==> src/rtl/divisor_clk_multi_if.sv <==
// Purpose : control/status bundle for the multi-channel clock divider.
// Signals : i_en, i_mode, i_div, i_load, i_sync   -> divider inputs
//           o_divclk, o_tick, o_pending          <- divider outputs (registered)
// The slave modport is the divider, the master modport drives it.
interface divisor_clk_multi_if #(
    parameter int unsigned N_CH  = 2,
    parameter int unsigned DIV_W = 7
);
    logic [N_CH-1:0]       i_en;
    logic [N_CH-1:0]       i_mode;
    logic [N_CH*DIV_W-1:0] i_div;
    logic [N_CH-1:0]       i_load;
    logic                  i_sync;
    logic [N_CH-1:0]       o_divclk;
    logic [N_CH-1:0]       o_tick;
    logic [N_CH-1:0]       o_pending;

    modport master (
        output i_en, i_mode, i_div, i_load, i_sync,
        input  o_divclk, o_tick, o_pending
    );

    modport slave (
        input  i_en, i_mode, i_div, i_load, i_sync,
        output o_divclk, o_tick, o_pending
    );
endinterface

==> src/rtl/divisor_clk_multi.sv <==
// Purpose : N_CH independent runtime-programmable clock dividers with toggle
//           (50% duty) or single-cycle pulse output, glitch-free divisor
//           reload at period boundaries and a global phase-align strobe.
// Ports   : i_clk    - system clock, rising edge
//           i_reset  - synchronous active-low reset
//           bus      - divisor_clk_multi_if.slave (enable, mode, divisor,
//                      load, sync in; divided clock, tick, pending out)
module divisor_clk_multi #(
    parameter int unsigned      N_CH    = 2,
    parameter int unsigned      DIV_W   = 7,
    parameter int unsigned      CNT_W   = 10,
    parameter logic [DIV_W-1:0] DEF_DIV = DIV_W'(9)
) (
    input  logic                i_clk,
    input  logic                i_reset,
    divisor_clk_multi_if.slave  bus
);

    // Elaboration-time parameter sanity
    if (CNT_W < DIV_W) begin : g_bad_cnt_w
        $error("divisor_clk_multi: CNT_W must be >= DIV_W");
    end
    if (N_CH < 1) begin : g_bad_n_ch
        $error("divisor_clk_multi: N_CH must be >= 1");
    end

    logic [CNT_W-1:0] r_cnt      [N_CH];
    logic [DIV_W-1:0] r_div_act  [N_CH];
    logic [DIV_W-1:0] r_div_pend [N_CH];
    logic [N_CH-1:0]  r_mode;
    logic [N_CH-1:0]  r_divclk;
    logic [N_CH-1:0]  r_tick;
    logic [N_CH-1:0]  r_pending;

    logic [CNT_W-1:0] w_cnt      [N_CH];
    logic [DIV_W-1:0] w_div_act  [N_CH];
    logic [DIV_W-1:0] w_div_pend [N_CH];
    logic [N_CH-1:0]  w_mode;
    logic [N_CH-1:0]  w_divclk;
    logic [N_CH-1:0]  w_tick;
    logic [N_CH-1:0]  w_pending;

    logic [DIV_W-1:0] w_div_in   [N_CH];
    logic [DIV_W-1:0] w_div_next [N_CH];
    logic [N_CH-1:0]  w_term;

    // Per-channel divisor slice, terminal compare and next-period divisor
    for (genvar g = 0; g < N_CH; g++) begin : g_ch
        assign w_div_in[g]   = bus.i_div[g*DIV_W +: DIV_W];
        assign w_term[g]     = (r_cnt[g] == CNT_W'(r_div_act[g]));
        // A same-edge load beats a queued one; otherwise a queued one is applied
        assign w_div_next[g] = bus.i_load[g] ? w_div_in[g]
                             : (r_pending[g] ? r_div_pend[g] : r_div_act[g]);
    end

    // Next-state logic: Sync > En=0 > counting (reset handled in the register)
    always_comb begin
        for (int unsigned ch = 0; ch < N_CH; ch++) begin
            w_cnt[ch]      = r_cnt[ch];
            w_div_act[ch]  = r_div_act[ch];
            w_div_pend[ch] = r_div_pend[ch];
            w_mode[ch]     = r_mode[ch];
            w_divclk[ch]   = r_divclk[ch];
            w_tick[ch]     = 1'b0;
            w_pending[ch]  = r_pending[ch];

            if (bus.i_sync || !bus.i_en[ch]) begin
                // Restart: outputs parked low, any divisor change lands now
                w_cnt[ch]     = '0;
                w_divclk[ch]  = 1'b0;
                w_div_act[ch] = w_div_next[ch];
                w_pending[ch] = 1'b0;
                w_mode[ch]    = bus.i_mode[ch];
            end else if (w_term[ch]) begin
                w_cnt[ch]     = '0;
                w_tick[ch]    = 1'b1;
                w_div_act[ch] = w_div_next[ch];
                w_pending[ch] = 1'b0;
                w_mode[ch]    = bus.i_mode[ch];
                if (bus.i_mode[ch]) begin
                    // Leaving toggle while high: close that half-period instead of pulsing
                    w_divclk[ch] = !(!r_mode[ch] && r_divclk[ch]);
                end else begin
                    w_divclk[ch] = !r_divclk[ch];
                end
            end else begin
                w_cnt[ch] = r_cnt[ch] + CNT_W'(1);
                if (r_mode[ch]) begin
                    w_divclk[ch] = 1'b0;
                end
                if (bus.i_load[ch]) begin
                    w_div_pend[ch] = w_div_in[ch];
                    w_pending[ch]  = 1'b1;
                end
            end
        end
    end

    // State register with synchronous active-low reset
    always_ff @(posedge i_clk) begin
        if (!i_reset) begin
            for (int unsigned ch = 0; ch < N_CH; ch++) begin
                r_cnt[ch]      <= '0;
                r_div_act[ch]  <= DEF_DIV;
                r_div_pend[ch] <= DEF_DIV;
            end
            r_mode    <= '0;
            r_divclk  <= '0;
            r_tick    <= '0;
            r_pending <= '0;
        end else begin
            for (int unsigned ch = 0; ch < N_CH; ch++) begin
                r_cnt[ch]      <= w_cnt[ch];
                r_div_act[ch]  <= w_div_act[ch];
                r_div_pend[ch] <= w_div_pend[ch];
            end
            r_mode    <= w_mode;
            r_divclk  <= w_divclk;
            r_tick    <= w_tick;
            r_pending <= w_pending;
        end
    end

    assign bus.o_divclk  = r_divclk;
    assign bus.o_tick    = r_tick;
    assign bus.o_pending = r_pending;

endmodule
==> src/flat_wrapper.sv <==
// flat-port wrapper written by rule: the top's interface ports become plain ports
module divisor_clk_multi_flat 
#(
    parameter int unsigned      N_CH    = 2,
    parameter int unsigned      DIV_W   = 7,
    parameter int unsigned      CNT_W   = 10,
    parameter logic [DIV_W-1:0] DEF_DIV = DIV_W'(9)
)
  (i_clk, i_reset, bus_i_en, bus_i_mode, bus_i_div, bus_i_load, bus_i_sync, bus_o_divclk, bus_o_tick, bus_o_pending);
  divisor_clk_multi_if #(.N_CH(N_CH), .DIV_W(DIV_W)) bus_i ();
  input  logic i_clk;
  input  logic i_reset;
  input wire logic [$bits(bus_i.i_en)-1:0] bus_i_en;
  input wire logic [$bits(bus_i.i_mode)-1:0] bus_i_mode;
  input wire logic [$bits(bus_i.i_div)-1:0] bus_i_div;
  input wire logic [$bits(bus_i.i_load)-1:0] bus_i_load;
  input wire logic [$bits(bus_i.i_sync)-1:0] bus_i_sync;
  output wire logic [$bits(bus_i.o_divclk)-1:0] bus_o_divclk;
  output wire logic [$bits(bus_i.o_tick)-1:0] bus_o_tick;
  output wire logic [$bits(bus_i.o_pending)-1:0] bus_o_pending;
  assign bus_i.i_en = bus_i_en;
  assign bus_i.i_mode = bus_i_mode;
  assign bus_i.i_div = bus_i_div;
  assign bus_i.i_load = bus_i_load;
  assign bus_i.i_sync = bus_i_sync;
  assign bus_o_divclk = bus_i.o_divclk;
  assign bus_o_tick = bus_i.o_tick;
  assign bus_o_pending = bus_i.o_pending;
  divisor_clk_multi #(.N_CH(N_CH), .DIV_W(DIV_W), .CNT_W(CNT_W), .DEF_DIV(DEF_DIV)) u_core (.i_clk(i_clk), .i_reset(i_reset), .bus(bus_i));
endmodule
==> config.mk <==
export PLATFORM = ihp-sg13g2
export DESIGN_NAME = divisor_clk_multi_flat
export DESIGN_NICKNAME = d
export VERILOG_FILES = /design/src/rtl/divisor_clk_multi_if.sv /design/src/rtl/divisor_clk_multi.sv /design/src/flat_wrapper.sv
export SDC_FILE = /design/constraint.sdc
export NUM_CORES = 1
export LEC_CHECK = 0
export BUFFER_PORTS_ARGS = -buffer_cell sg13g2_buf_2
export CAP_MARGIN = 20
export CELL_PAD_IN_SITES_DETAIL_PLACEMENT = 0
export CELL_PAD_IN_SITES_GLOBAL_PLACEMENT = 1
export CORE_MARGIN = 30
export CORE_UTILIZATION = 45
export DETAILED_ROUTE_END_ITERATION = 6
export HOLD_SLACK_MARGIN = 0.08
export PLACE_DENSITY = 0.81
export SYNTH_ARGS = -nofsm -noshare
export SYNTH_HDL_FRONTEND = slang
export SYNTH_SLANG_ARGS = --single-unit
==> constraint.sdc <==
create_clock -name i_clk -period 1.44 [get_ports i_clk]
set_clock_uncertainty 0.1 [all_clocks]
set_input_delay 0.288 -clock i_clk [delete_from_list [all_inputs] [get_ports i_clk]]
set_output_delay 0.288 -clock i_clk [all_outputs]
set_load 0.02 [all_outputs]
Word-level counts from Yosys, hierarchy flattened. Memory sizes are Yosys's and may differ from the RTL's. Index checks and enable logic that the tools add are counted.

Output and inout bits: 6. Bits in writable memories: 48. Flip-flop bits (word level): 8. Memories: 3. Bits of input ports: 23.

Bitwise logic cells: 7. Reduce and logical (&&, ||, !) cells: 20. Eq/ne operators: 2. Muxes and demuxes: 38. Add/subtract/negate cells: 2.

Memories: u_core.r_cnt (words 2, bits a word 10, read ports 2, clocked after memory_dff 0, write ports 2, RTL line divisor_clk_multi.sv:27) `logic [CNT_W-1:0] r_cnt [N_CH];`; u_core.r_div_act (words 2, bits a word 7, read ports 2, clocked after memory_dff 0, write ports 2, RTL line divisor_clk_multi.sv:28) `logic [DIV_W-1:0] r_div_act [N_CH];`; u_core.r_div_pend (words 2, bits a word 7, read ports 2, clocked after memory_dff 0, write ports 2, RTL line divisor_clk_multi.sv:29) `logic [DIV_W-1:0] r_div_pend [N_CH];`.

Operator list (number): 7-bit 2-to-1 mux (18); 10-bit 2-to-1 mux (6); 10-bit by 1-bit adder with 10-bit output, second input constant (2); 10-bit by 7-bit equality test with 1-bit output (2); 1-bit 2-to-1 mux (14); 1-bit logical NOT (8); 2-bit nonzero test (4); 1-bit OR (6); 3-bit OR reduction (2); 2-bit OR reduction (2); 1-bit logical AND (2); 1-bit logical OR (2); 1-bit NOT (1).

Longest topological paths before layout. Gate-level depths: netlist (run 1).

Depth after elaboration: 5. Mapped depth: 6.

Worst setup path before layout (run 1). No wires, ideal clock.

Path type: input-to-reg. From: input bus_i_en[0]. To: memory u_core.r_div_pend[0][0]. Required time: 1.218 ns. Slack: 0.293 ns. Arrival: 0.926 ns. Stages: 5. Path through: nor2b_1 buf_2 nand2_1 a21oi_2 mux2_1.

RTL lines: start: declaration (RTL line flat_wrapper.sv:13) `input wire logic [$bits(bus_i.i_en)-1:0] bus_i_en;`; end: declaration (RTL line divisor_clk_multi.sv:29).

==> impl_metrics.py, run 1 <==
metrics = {
    "run_status": {
        "status": "finished, final reports clean",
    },
    "global_routing": {
        "antenna_found_initial": 0,
        "overflow": 0,
        "grt_max_degree": 9,
        "grtUsageTotal_pct": 4.652,
        "grt_pass1_vias": 2954,
        "grt_pass1_wl_um": 16920,
    },
    "clock_network": {
        "postCtsHoldBufs": 0,
        "post-cts-setup-buffer-count": 0,
        "insertion_delay_ps": 240,
        "htree_num_levels": 3,
        "postCtsResizedCells": 0,
        "cts_buffers": 9,
        "cts_root_buf": "buf_4",
        "cts.sinks": 56,
        "cts_buffer_depth": 2,
        "cts_tree": "done",
        "path_clk_slew_ps": 50,
    },
    "setup_path": {
        "worst-setup-path-type": "flop to flop",
        "crit_path_end_kind": "flop",
        "max_stage_delay_ps": 300,
        "crit_path_max_fanout": 7,
        "cp_top_family": "simple AND/OR/NAND/NOR gates",
        "slowest_stage": "and4_1",
        "start_kind": "flop",
        "crit_chain": "xnor2_1 -> and4_1 -> a21oi_2 -> mux2_1",
        "worst-path-buf-inv": 0,
        "cp_data_arrival_time_ps": 1300,
        "cp.required_ps": 1470,
    },
    "route": {
        "vias": 2711,
        "drtIter0Drc": 133,
        "drcViolationCount": 0,
        "routed_wl_um": 10240,
        "drtPass1Iterations": 4,
        "wl_per_cell_um": 22.16,
        "viasPerCell": 5.868,
        "ant_nets": 0,
    },
    "timing": {
        "drv_fanout": 0,
        "min_period_over_period_pct": 88.37,
        "period_needed_ps": 1273,
        "max_freq_ghz": 0.7858,
        "whs_ps": 206.9,
        "slew_viol_final": 0,
        "setup_viol": 0,
        "slew_headroom_pct": 86.70,
        "tightest_slew_ps": 333.5,
        "finalHoldViolCount": 0,
        "rsz0062_at_grt": "no",
        "finalSetupTns_ps": 0,
    },
    "floorplanning": {
        "initial_core_util_pct": 46.25,
        "die_w_um": 176.1,
        "coreArea_sq_um": 13120,
        "dieArea_sq_um": 31020,
        "rows": 30,
        "io_pins": 29,
        "dieHeight_um": 176.1,
        "n_tap_cell": 0,
    },
    "placed_design": {
        "gp_congestion": 0.4941,
        "portBuffers": 28,
        "dp_hpwl_um": 8084,
    },
    "finish": {
        "syn2layout_area_growth_pct": 13.49,
        "layout-drive-gt1-share_pct": 10.17,
        "diodes": 0,
        "nNetsFinal": 487,
    },
    "yosys": {
        "ys_types": 26,
        "ys_warn_count": 1,
        "synth_seq_area_share_pct": 45.22,
        "ys.flop_type": "dfrbpq_1",
        "synth_seq_cells": 56,
        "syn_inst": 358,
        "syn_area_sq_um": 6067,
        "syn-mean-instance-area_sq_um": 16.95,
    },
    "power_and_ir_drop": {
        "cellLeakagePower_nw": 406.5,
        "ir_worst_vdd_uv": 6413,
        "p_per_area_nw_per_um2": 432.9,
        "total_power_w": 0.002981,
    },
    "min_path": {
        "hp-class": "input port to flop",
    },
    "run": {
        "cap_viol_max_count": 0,
    },
}
-- per-stage QoR --
step | instance area (sq um) | instances | setup WS [ps] | util (%)
after global placement | 6755 | 453 | 109.2 | 51.49
after floorplan | 6467 | 413 | 292.5 | -
final | 6886 | 462 | 167.5 | 52.49
after CTS | 6886 | 462 | 163.2 | 52.49
after global routing | 6886 | 462 | 53.68 | 52.49
after detailed placement | 6755 | 453 | 115.0 | 51.49
-- power by group --
| part | total (W) | switching, W | internal [W] |
|---|---|---|---|
| Combinational | 0.000281 | 0.000159 | 0.000122 |
| Clock | 0.000558 | 0.000326 | 0.000231 |
| Sequential | 0.00214 | 0.0000200 | 0.00212 |
-- registers in the layout, indices dropped and copies added (netlist names) --
name	flops
u_core.r_cnt	20
u_core.r_div_act	14
u_core.r_div_pend	14
u_core.bus.o_divclk	2
u_core.bus.o_pending	2
u_core.bus.o_tick	2
u_core.r_mode	2
-- synth_stat cells (12+ instances only) --
master / number / area (sq um)
and2_1: 28 / 254.0
buf_1: 13 / 94.35
dfrbpq_1: 56 / 2743
mux2_1: 30 / 544.3
nand2_1: 18 / 130.6
nand3_1: 28 / 254.0
nand4_1: 26 / 283.0
nor2_1: 22 / 159.7
nor2b_1: 20 / 181.4
nor4_1: 12 / 130.6
o21ai_1: 14 / 127.0
xnor2_1: 20 / 290.3
xor2_1: 12 / 174.2
-- worst reg2reg max path: stages (launching register included) --
cell	delay, ps
dfrbpq_1	240
xnor2_1	130
and4_1	300
a21oi_2	220
mux2_1	180
-- cells by family (layout without fill, tap and decap cells) --
kind of cell / Yosys count / after routing / synth area share, %
AND/OR/NAND/NOR: 188 / 188 / 29.61
buffers and inverters: 25 / 74 / 4.246
XOR/XNOR: 32 / 32 / 7.656
AO/OA/AOI/OAI: 26 / 26 / 4.187
flip-flops: 56 / 56 / 45.22
other: 1 / 56 / 0.1196
multiplexers: 30 / 30 / 8.971
-- worst paths after layout --
path                  startpoint                       end  slack, ps  cells past startpoint
max          u_core.r_cnt[0][11]  u_core.r_div_pend[0][11]        170                      4
min                bus_i_mode[1]          u_core.r_mode[1]        210                      3
max reg2reg  u_core.r_cnt[0][11]  u_core.r_div_pend[0][11]        170                      4
min reg2reg   u_core.r_cnt[0][9]        u_core.r_cnt[0][9]        250                      2
-- area by class of cell --
cell class	count	area (sq um)
fillers	792	6232
multi-input cells	276	3059
flip-flops and latches	56	2743
repair buffers	64	540.7
tie cells	56	406.4
clock buffers	9	130.6
inverters	1	5.443
-- metal layers --
layer / global-route usage, % / wire (um) / up-vias
Metal5: 0 / 47 / -
Metal3: 7.997 / 4941 / 29
Metal1: - / - / 1456
Metal4: 0 / 192 / 2
Metal2: 10.91 / 5057 / 1224
-- cell usage in the layout, fill, tap and decap left out --
| master | count |
|---|---|
| a21o_1 | 2 |
| a21oi_1 | 8 |
| a21oi_2 | 2 |
| and2_1 | 28 |
| and3_1 | 10 |
| and4_1 | 8 |
| buf_1 | 30 |
| buf_2 | 33 |
| buf_4 | 9 |
| buf_8 | 1 |
| dfrbpq_1 | 56 |
| inv_1 | 1 |
| mux2_1 | 30 |
| nand2_1 | 18 |
| nand2b_1 | 10 |
| nand3_1 | 28 |
| nand4_1 | 26 |
| nor2_1 | 22 |
| nor2b_1 | 20 |
| nor3_1 | 2 |
| nor3_2 | 2 |
| nor4_1 | 12 |
| o21ai_1 | 14 |
| or2_1 | 2 |
| tiehi | 56 |
| xnor2_1 | 20 |
| xor2_1 | 12 |
Note: power is estimated with default switching activity, not from simulation.
==> run 2, diff against run 1 <==
--- a/config.mk
+++ b/config.mk
@@ -7,7 +7,7 @@
 export LEC_CHECK = 0
 export BUFFER_PORTS_ARGS = -buffer_cell sg13g2_buf_2
 export CAP_MARGIN = 20
-export CELL_PAD_IN_SITES_DETAIL_PLACEMENT = 0
+export CELL_PAD_IN_SITES_DETAIL_PLACEMENT = 1
 export CELL_PAD_IN_SITES_GLOBAL_PLACEMENT = 1
 export CORE_MARGIN = 30
 export CORE_UTILIZATION = 45
==> constraint.sdc (replaced) <==
create_clock -name i_clk -period 1.44 [get_ports i_clk]
set_clock_uncertainty 0.1 [all_clocks]
set_input_delay 0.288 -clock i_clk [delete_from_list [all_inputs] [get_ports i_clk]]
set_output_delay 0.288 -clock i_clk [all_outputs]
set_load 0.005 [all_outputs]
==> impl_metrics.py, run 2 (synthesized netlist as in run 1, its figures left out) <==
metrics = {
    "route": {
        "viasPerCell": 5.913,
        "vias": 2732,
        "routed_wl_um": 11330,
        "drtPass1Iterations": 4,
        "wl_per_cell_um": 24.52,
        "drcViolationCount": 0,
        "ant_nets": 0,
        "drtIter0Drc": 175,
    },
    "power_and_ir_drop": {
        "ir_worst_vdd_uv": 5727,
        "cellLeakagePower_nw": 371.7,
        "p_per_area_nw_per_um2": 434.6,
    },
    "placed_design": {
        "gp_congestion": 0.4941,
        "portBuffers": 28,
        "place_area_sq_um": 6755,
        "dp_hpwl_um": 9001,
        "preCtsSetupSlack_ps": 74.51,
    },
    "min_path": {
        "hold_path_end": "u_core.r_div_pend[0][13]",
        "min_path_cells": 3,
        "hp-class": "input port to flop",
        "hold_start": "bus_i_div[13]",
    },
    "timing": {
        "period_needed_ps": 1299,
        "finalHoldViolCount": 0,
        "setup_viol": 0,
        "min_period_over_period_pct": 90.24,
        "layout_setup_ws_ps": 140.6,
        "slew_viol_final": 0,
        "drv_fanout": 0,
        "tightest_slew_ps": 329.5,
        "slew_headroom_pct": 86.86,
        "rsz0062_at_grt": "no",
        "max_freq_ghz": 0.7696,
        "finalSetupTns_ps": 0,
        "whs_ps": 204.3,
    },
    "setup_path": {
        "crit_path_max_fanout": 8,
        "crit_path_end_kind": "flop",
        "cp_data_arrival_time_ps": 1290,
        "start_kind": "flop",
        "reg2reg_from": "u_core.r_cnt[0][2]",
        "worst-setup-path-type": "flop to flop",
        "r2r_cells": 5,
        "r2r_end": "u_core.r_div_act[0][0]",
        "cp.required_ps": 1440,
        "r2r_slack_ps": 140,
    },
    "floorplanning": {
        "io_pins": 29,
        "dieHeight_um": 176.1,
        "rows": 30,
        "n_tap_cell": 0,
        "dieArea_sq_um": 31020,
        "die_w_um": 176.1,
        "coreArea_sq_um": 13120,
        "initial_core_util_pct": 46.25,
    },
    "clock_network": {
        "htree_num_levels": 3,
        "insertion_delay_ps": 240,
        "path_clk_slew_ps": 60,
        "post-cts-setup-buffer-count": 0,
        "cts_tree": "done",
        "postCtsHoldBufs": 0,
        "cts_buffers": 9,
        "cts_buffer_depth": 2,
        "cts.sinks": 56,
        "postCtsResizedCells": 0,
        "cts_root_buf": "buf_4",
    },
    "global_routing": {
        "grtUsageTotal_pct": 5.115,
        "grt_pass1_wl_um": 18400,
        "antenna_found_initial": 0,
        "grt_pass1_vias": 2942,
        "grt_max_degree": 9,
        "overflow": 0,
    },
    "run": {
        "cap_viol_max_count": 0,
    },
    "finish": {
        "layout-drive-gt1-share_pct": 10.17,
        "design_area_sq_um": 6886,
        "syn2layout_area_growth_pct": 13.49,
        "largest_register_ffs": 20,
        "final_cell_mix": "56 x dfrbpq_1, 56 x tiehi, 33 x buf_2",
        "reg.largest.list": "u_core.r_cnt x20, u_core.r_div_act x14, u_core.r_div_pend x14",
        "nNetsFinal": 487,
        "top_register": "u_core.r_cnt",
        "diodes": 0,
    },
    "run_status": {
        "status": "finished, final reports clean",
    },
}
==> run 2: cell counts in the layout (fill, tap and decap cells not counted) <==
No cell type changed its count.
==> run 2: final cells by class <==
| cell class | instances | area (sq um) |
|---|---|---|
| fill | 921 | 6232 |
| inverter | 1 | 5.443 |
| timing repair buffer | 64 | 540.7 |
| sequential | 56 | 2743 |
| clock buffer | 9 | 130.6 |
| tie | 56 | 406.4 |
| multi-input combinational | 276 | 3059 |
==> run 2: how the worst max path moves through the flow <==
stage / slack, ps / start / endpoint
2_1_floorplan: 290 / bus_i_en[0] / u_core.r_div_pend[0][0]
5_1_grt: 50 / u_core.r_cnt[0][2] / u_core.r_div_act[0][0]
4_1_cts: 130 / u_core.r_cnt[0][2] / u_core.r_div_act[0][0]
6_report: 140 / u_core.r_cnt[0][2] / u_core.r_div_act[0][0]
3_5_place_dp: 70 / bus_i_en[0] / u_core.r_cnt[0][9]
3_3_place_gp: 110 / bus_i_en[1] / u_core.r_div_pend[0][11]
==> run 2: report_power, final <==
group / internal [W] / total (W) / switching (W)
clock: 0.000231 / 0.000565 / 0.000334
combinational: 0.000122 / 0.000285 / 0.000163
sequential: 0.00212 / 0.00214 / 0.0000207
total: 0.00247 / 0.00299 / 0.000518
==> run 2: routing by layer <==
metal / vias to the layer above / wire [um] / GRT usage, %
Metal5: - / 0 / 0
Metal4: 0 / 203 / 0
Metal3: 48 / 5126 / 8.042
Metal2: 1224 / 6001 / 12.97
Metal1: 1460 / - / -
==> run 2: critical path, stage by stage (launching register included) <==
cell and delay (ps):
dfrbpq_1 240, xnor2_1 130, and4_1 230, buf_1 190
a21oi_1 100, nor4_1 170
==> run 2: per-stage QoR <==
stage	cells	power (W)	util, %
2_1_floorplan	413	0.002383	-
4_1_cts	462	0.003008	52.49
3_3_place_gp	453	0.002444	51.49
3_5_place_dp	453	0.002456	51.49
5_1_grt	462	0.003093	52.49
6_report	462	0.002993	52.49
==> run 3, diff against run 2 <==
--- a/config.mk
+++ b/config.mk
@@ -5,6 +5,7 @@
 export SDC_FILE = /design/constraint.sdc
 export NUM_CORES = 1
 export LEC_CHECK = 0
+export ABC_AREA = 1
 export BUFFER_PORTS_ARGS = -buffer_cell sg13g2_buf_2
 export CAP_MARGIN = 20
 export CELL_PAD_IN_SITES_DETAIL_PLACEMENT = 1
@@ -13,7 +14,7 @@
 export CORE_UTILIZATION = 45
 export DETAILED_ROUTE_END_ITERATION = 6
 export HOLD_SLACK_MARGIN = 0.08
-export PLACE_DENSITY = 0.81
+export PLACE_DENSITY = 0.84
 export SYNTH_ARGS = -nofsm -noshare
 export SYNTH_HDL_FRONTEND = slang
 export SYNTH_SLANG_ARGS = --single-unit
==> impl_metrics.py, run 3 <==
metrics = {
    "finish": {
        "top_register": "u_core.r_cnt",
        "layout-drive-gt1-share_pct": 12.39,
        "design_area_sq_um": 6100,
        "diodes": 0,
        "largest_register_ffs": 20,
        "final_cell_mix": "63 x nand2_1, 56 x dfrbpq_1, 56 x tiehi",
        "syn2layout_area_growth_pct": 16.33,
        "final_common_cell": "nand2_1",
        "nNetsFinal": 477,
        "reg.largest.list": "u_core.r_cnt x20, u_core.r_div_act x14, u_core.r_div_pend x14",
    },
    "route": {
        "ant_nets": 0,
        "viasPerCell": 5.113,
        "drtIter0Drc": 84,
        "wl_metal4_um": 106,
        "drtPass1Iterations": 4,
        "top_layer_used": "Metal4",
        "drcViolationCount": 0,
        "vias": 2311,
        "routed_wl_um": 9326,
        "wl_metal2_um": 5104,
        "metal3_length_um": 4115,
        "wl_per_cell_um": 20.63,
    },
    "global_routing": {
        "grt_pass1_wl_um": 14970,
        "grt_pass1_vias": 2516,
        "overflow": 0,
        "grtUsageTotal_pct": 4.602,
        "grt_max_degree": 9,
        "antenna_found_initial": 0,
    },
    "setup_path": {
        "r2r_slack_ps": 120,
        "worst-path-buf-inv": 0,
        "worst-setup-path-type": "flop to flop",
        "r2r_end": "u_core.r_div_act[0][9]",
        "cp_data_arrival_time_ps": 1330,
        "start_kind": "flop",
        "r2r_cells": 9,
        "reg2reg_from": "u_core.r_cnt[0][10]",
        "crit_chain": "xnor2_1 -> nand2_1 -> nor2_1 -> nand2_2 -> nand2_2 -> nand2_2 -> nand2_1 -> nand2_1 -> nor2b_1",
        "max_stage_delay_ps": 250,
        "crit_path_max_fanout": 7,
        "slowest_stage": "dfrbpq_1",
        "cp_top_family": "simple AND/OR/NAND/NOR gates",
        "cp.required_ps": 1450,
        "crit_path_end_kind": "flop",
    },
    "timing": {
        "tightest_slew_ps": 178.2,
        "period_needed_ps": 1323,
        "finalHoldViolCount": 0,
        "slew_headroom_pct": 92.89,
        "drv_fanout": 0,
        "slew_viol_final": 0,
        "rsz0062_at_grt": "no",
        "whs_ps": 139.2,
        "setup_viol": 0,
        "min_period_over_period_pct": 91.86,
        "max_freq_ghz": 0.7560,
        "finalSetupTns_ps": 0,
    },
    "yosys": {
        "synth_seq_cells": 56,
        "ys_warn_count": 1,
        "ys_types": 21,
        "yosysMostFrequentCell": "nand2_1",
        "syn_inst": 349,
        "ys.flop_type": "dfrbpq_1",
        "yosysTopAreaCell": "dfrbpq_1",
        "syn-mean-instance-area_sq_um": 15.02,
        "synth_seq_area_share_pct": 52.32,
        "synth.area.top_cells": "dfrbpq_1 52%, nand2_1 8.7%, nor2_1 6.9%",
        "synth_top_area_share_pct": 52.32,
        "syn_area_sq_um": 5244,
        "synth.top_cells.by_count": "63 x nand2_1, 56 x dfrbpq_1, 50 x nor2_1",
    },
    "min_path": {
        "hp-class": "input port to flop",
        "hold_start": "bus_i_div[4]",
        "hold_path_end": "u_core.r_div_pend[0][4]",
        "min_path_cells": 3,
    },
    "clock_network": {
        "cts_buffers": 9,
        "cts_buffer_depth": 2,
        "htree_num_levels": 3,
        "path_clk_slew_ps": 50,
        "cts_root_buf": "buf_4",
        "insertion_delay_ps": 230,
        "cts_tree": "done",
        "post-cts-setup-buffer-count": 0,
        "cts.sinks": 56,
    },
    "power_and_ir_drop": {
        "power.internal_w": 0.002477,
        "power.switching_w": 0.0004830,
        "p_per_area_nw_per_um2": 485.4,
        "ir_worst_vdd_uv": 5196,
        "comb_power_share_pct": 8.0,
        "p_seq_share_pct": 73.2,
        "pwr-share-clk_pct": 18.7,
        "cellLeakagePower_nw": 305.3,
        "swShare_pct": 16.31,
    },
    "floorplanning": {
        "die_w_um": 167.9,
        "coreArea_sq_um": 11380,
        "io_pins": 29,
        "initial_core_util_pct": 46.08,
        "rows": 28,
        "n_tap_cell": 0,
        "dieHeight_um": 167.9,
        "dieArea_sq_um": 28210,
    },
    "run": {
        "cap_viol_max_count": 0,
    },
    "placed_design": {
        "gp_congestion": 0.5007,
        "portBuffers": 28,
        "dp_hpwl_um": 7695,
        "place_area_sq_um": 5968,
    },
    "run_status": {
        "status": "finished, final reports clean",
    },
}
-- run 3: changes by cell type in the layout (fill, tap and decap cells not counted), sizes merged, moves of 14 or more --
cell	previous run	this run
and2	28	2
buf	73	57
inv	1	36
mux2	30	4
nand2	18	71
nand4	26	0
nor2	22	54
nor3	4	18
-- run 3: how the worst max path moves through the flow --
stage / startpoint / to / cells after the start
2_1_floorplan: bus_i_en[0] / u_core.r_cnt[0][1] / 5
3_5_place_dp: u_core.r_cnt[0][0] / u_core.r_div_pend[0][0] / 9
3_3_place_gp: bus_i_en[0] / u_core.r_div_pend[0][4] / 8
4_1_cts: u_core.r_cnt[0][10] / u_core.r_div_act[0][9] / 9
6_report: u_core.r_cnt[0][10] / u_core.r_div_act[0][9] / 9
5_1_grt: u_core.r_cnt[0][11] / u_core.r_div_act[0][9] / 9
-- run 3: cell families after synthesis --
logic type / count (synthesis) / synth area share, %
compound gates: 20 / 3.529
simple gates: 207 / 33.01
mux: 4 / 1.384
flops: 56 / 52.32
other cells: 1 / 0.1384
buf+inv: 45 / 5.190
xor+xnor: 16 / 4.429
-- run 3: metrics by stage --
stage	setup WS (ps)	util, %	total power (W)	std cells
2_1_floorplan	347.5	-	0.002356	404
3_3_place_gp	173.0	52.44	0.002421	443
3_5_place_dp	126.9	52.44	0.002434	443
4_1_cts	102.7	53.59	0.002978	452
5_1_grt	8.184	53.60	0.003059	452
6_report	117.2	53.60	0.002961	452
-- run 3: cell type report --
cell class | instances | area [sq um]
Fill cell | 827 | 5280
Sequential cell | 56 | 2743
Multi-Input combinational cell | 247 | 2221
Tie cell | 56 | 406.4
Timing Repair Buffer | 48 | 402.8
Inverter | 36 | 196.0
Clock buffer | 9 | 130.6
-- run 3: tightest hold or removal path, delay by kind of cell --
| kind | cells | cell delay, ps |
|---|---|---|
| buffers and inverters | 1 | 60 |
| and+or+nand+nor | 2 | 100 |
-- run 3: power groups by stage --
stage | sequential [W] | clock [W] | combinational [W]
final | 0.00217 | 0.000555 | 0.000238
after global routing | 0.00217 | 0.000620 | 0.000270
after CTS | 0.00217 | 0.000574 | 0.000237
after detailed placement | 0.00220 | 0 | 0.000236
after global placement | 0.00220 | 0 | 0.000225
after floorplan | 0.00219 | 0 | 0.000165
-- run 3: metal layers --
metal   GRT usage [%]  vias up
Metal1              -     1286
Metal2          11.62     1000
Metal3          7.266       25
Metal4              0        0
Metal5              0        -
-- run 3: repair_timing --
item                       in CTS  in global routing
setup endpoints to repair       0                  1
resized for setup               0                  1
hold buffers                    0                  0
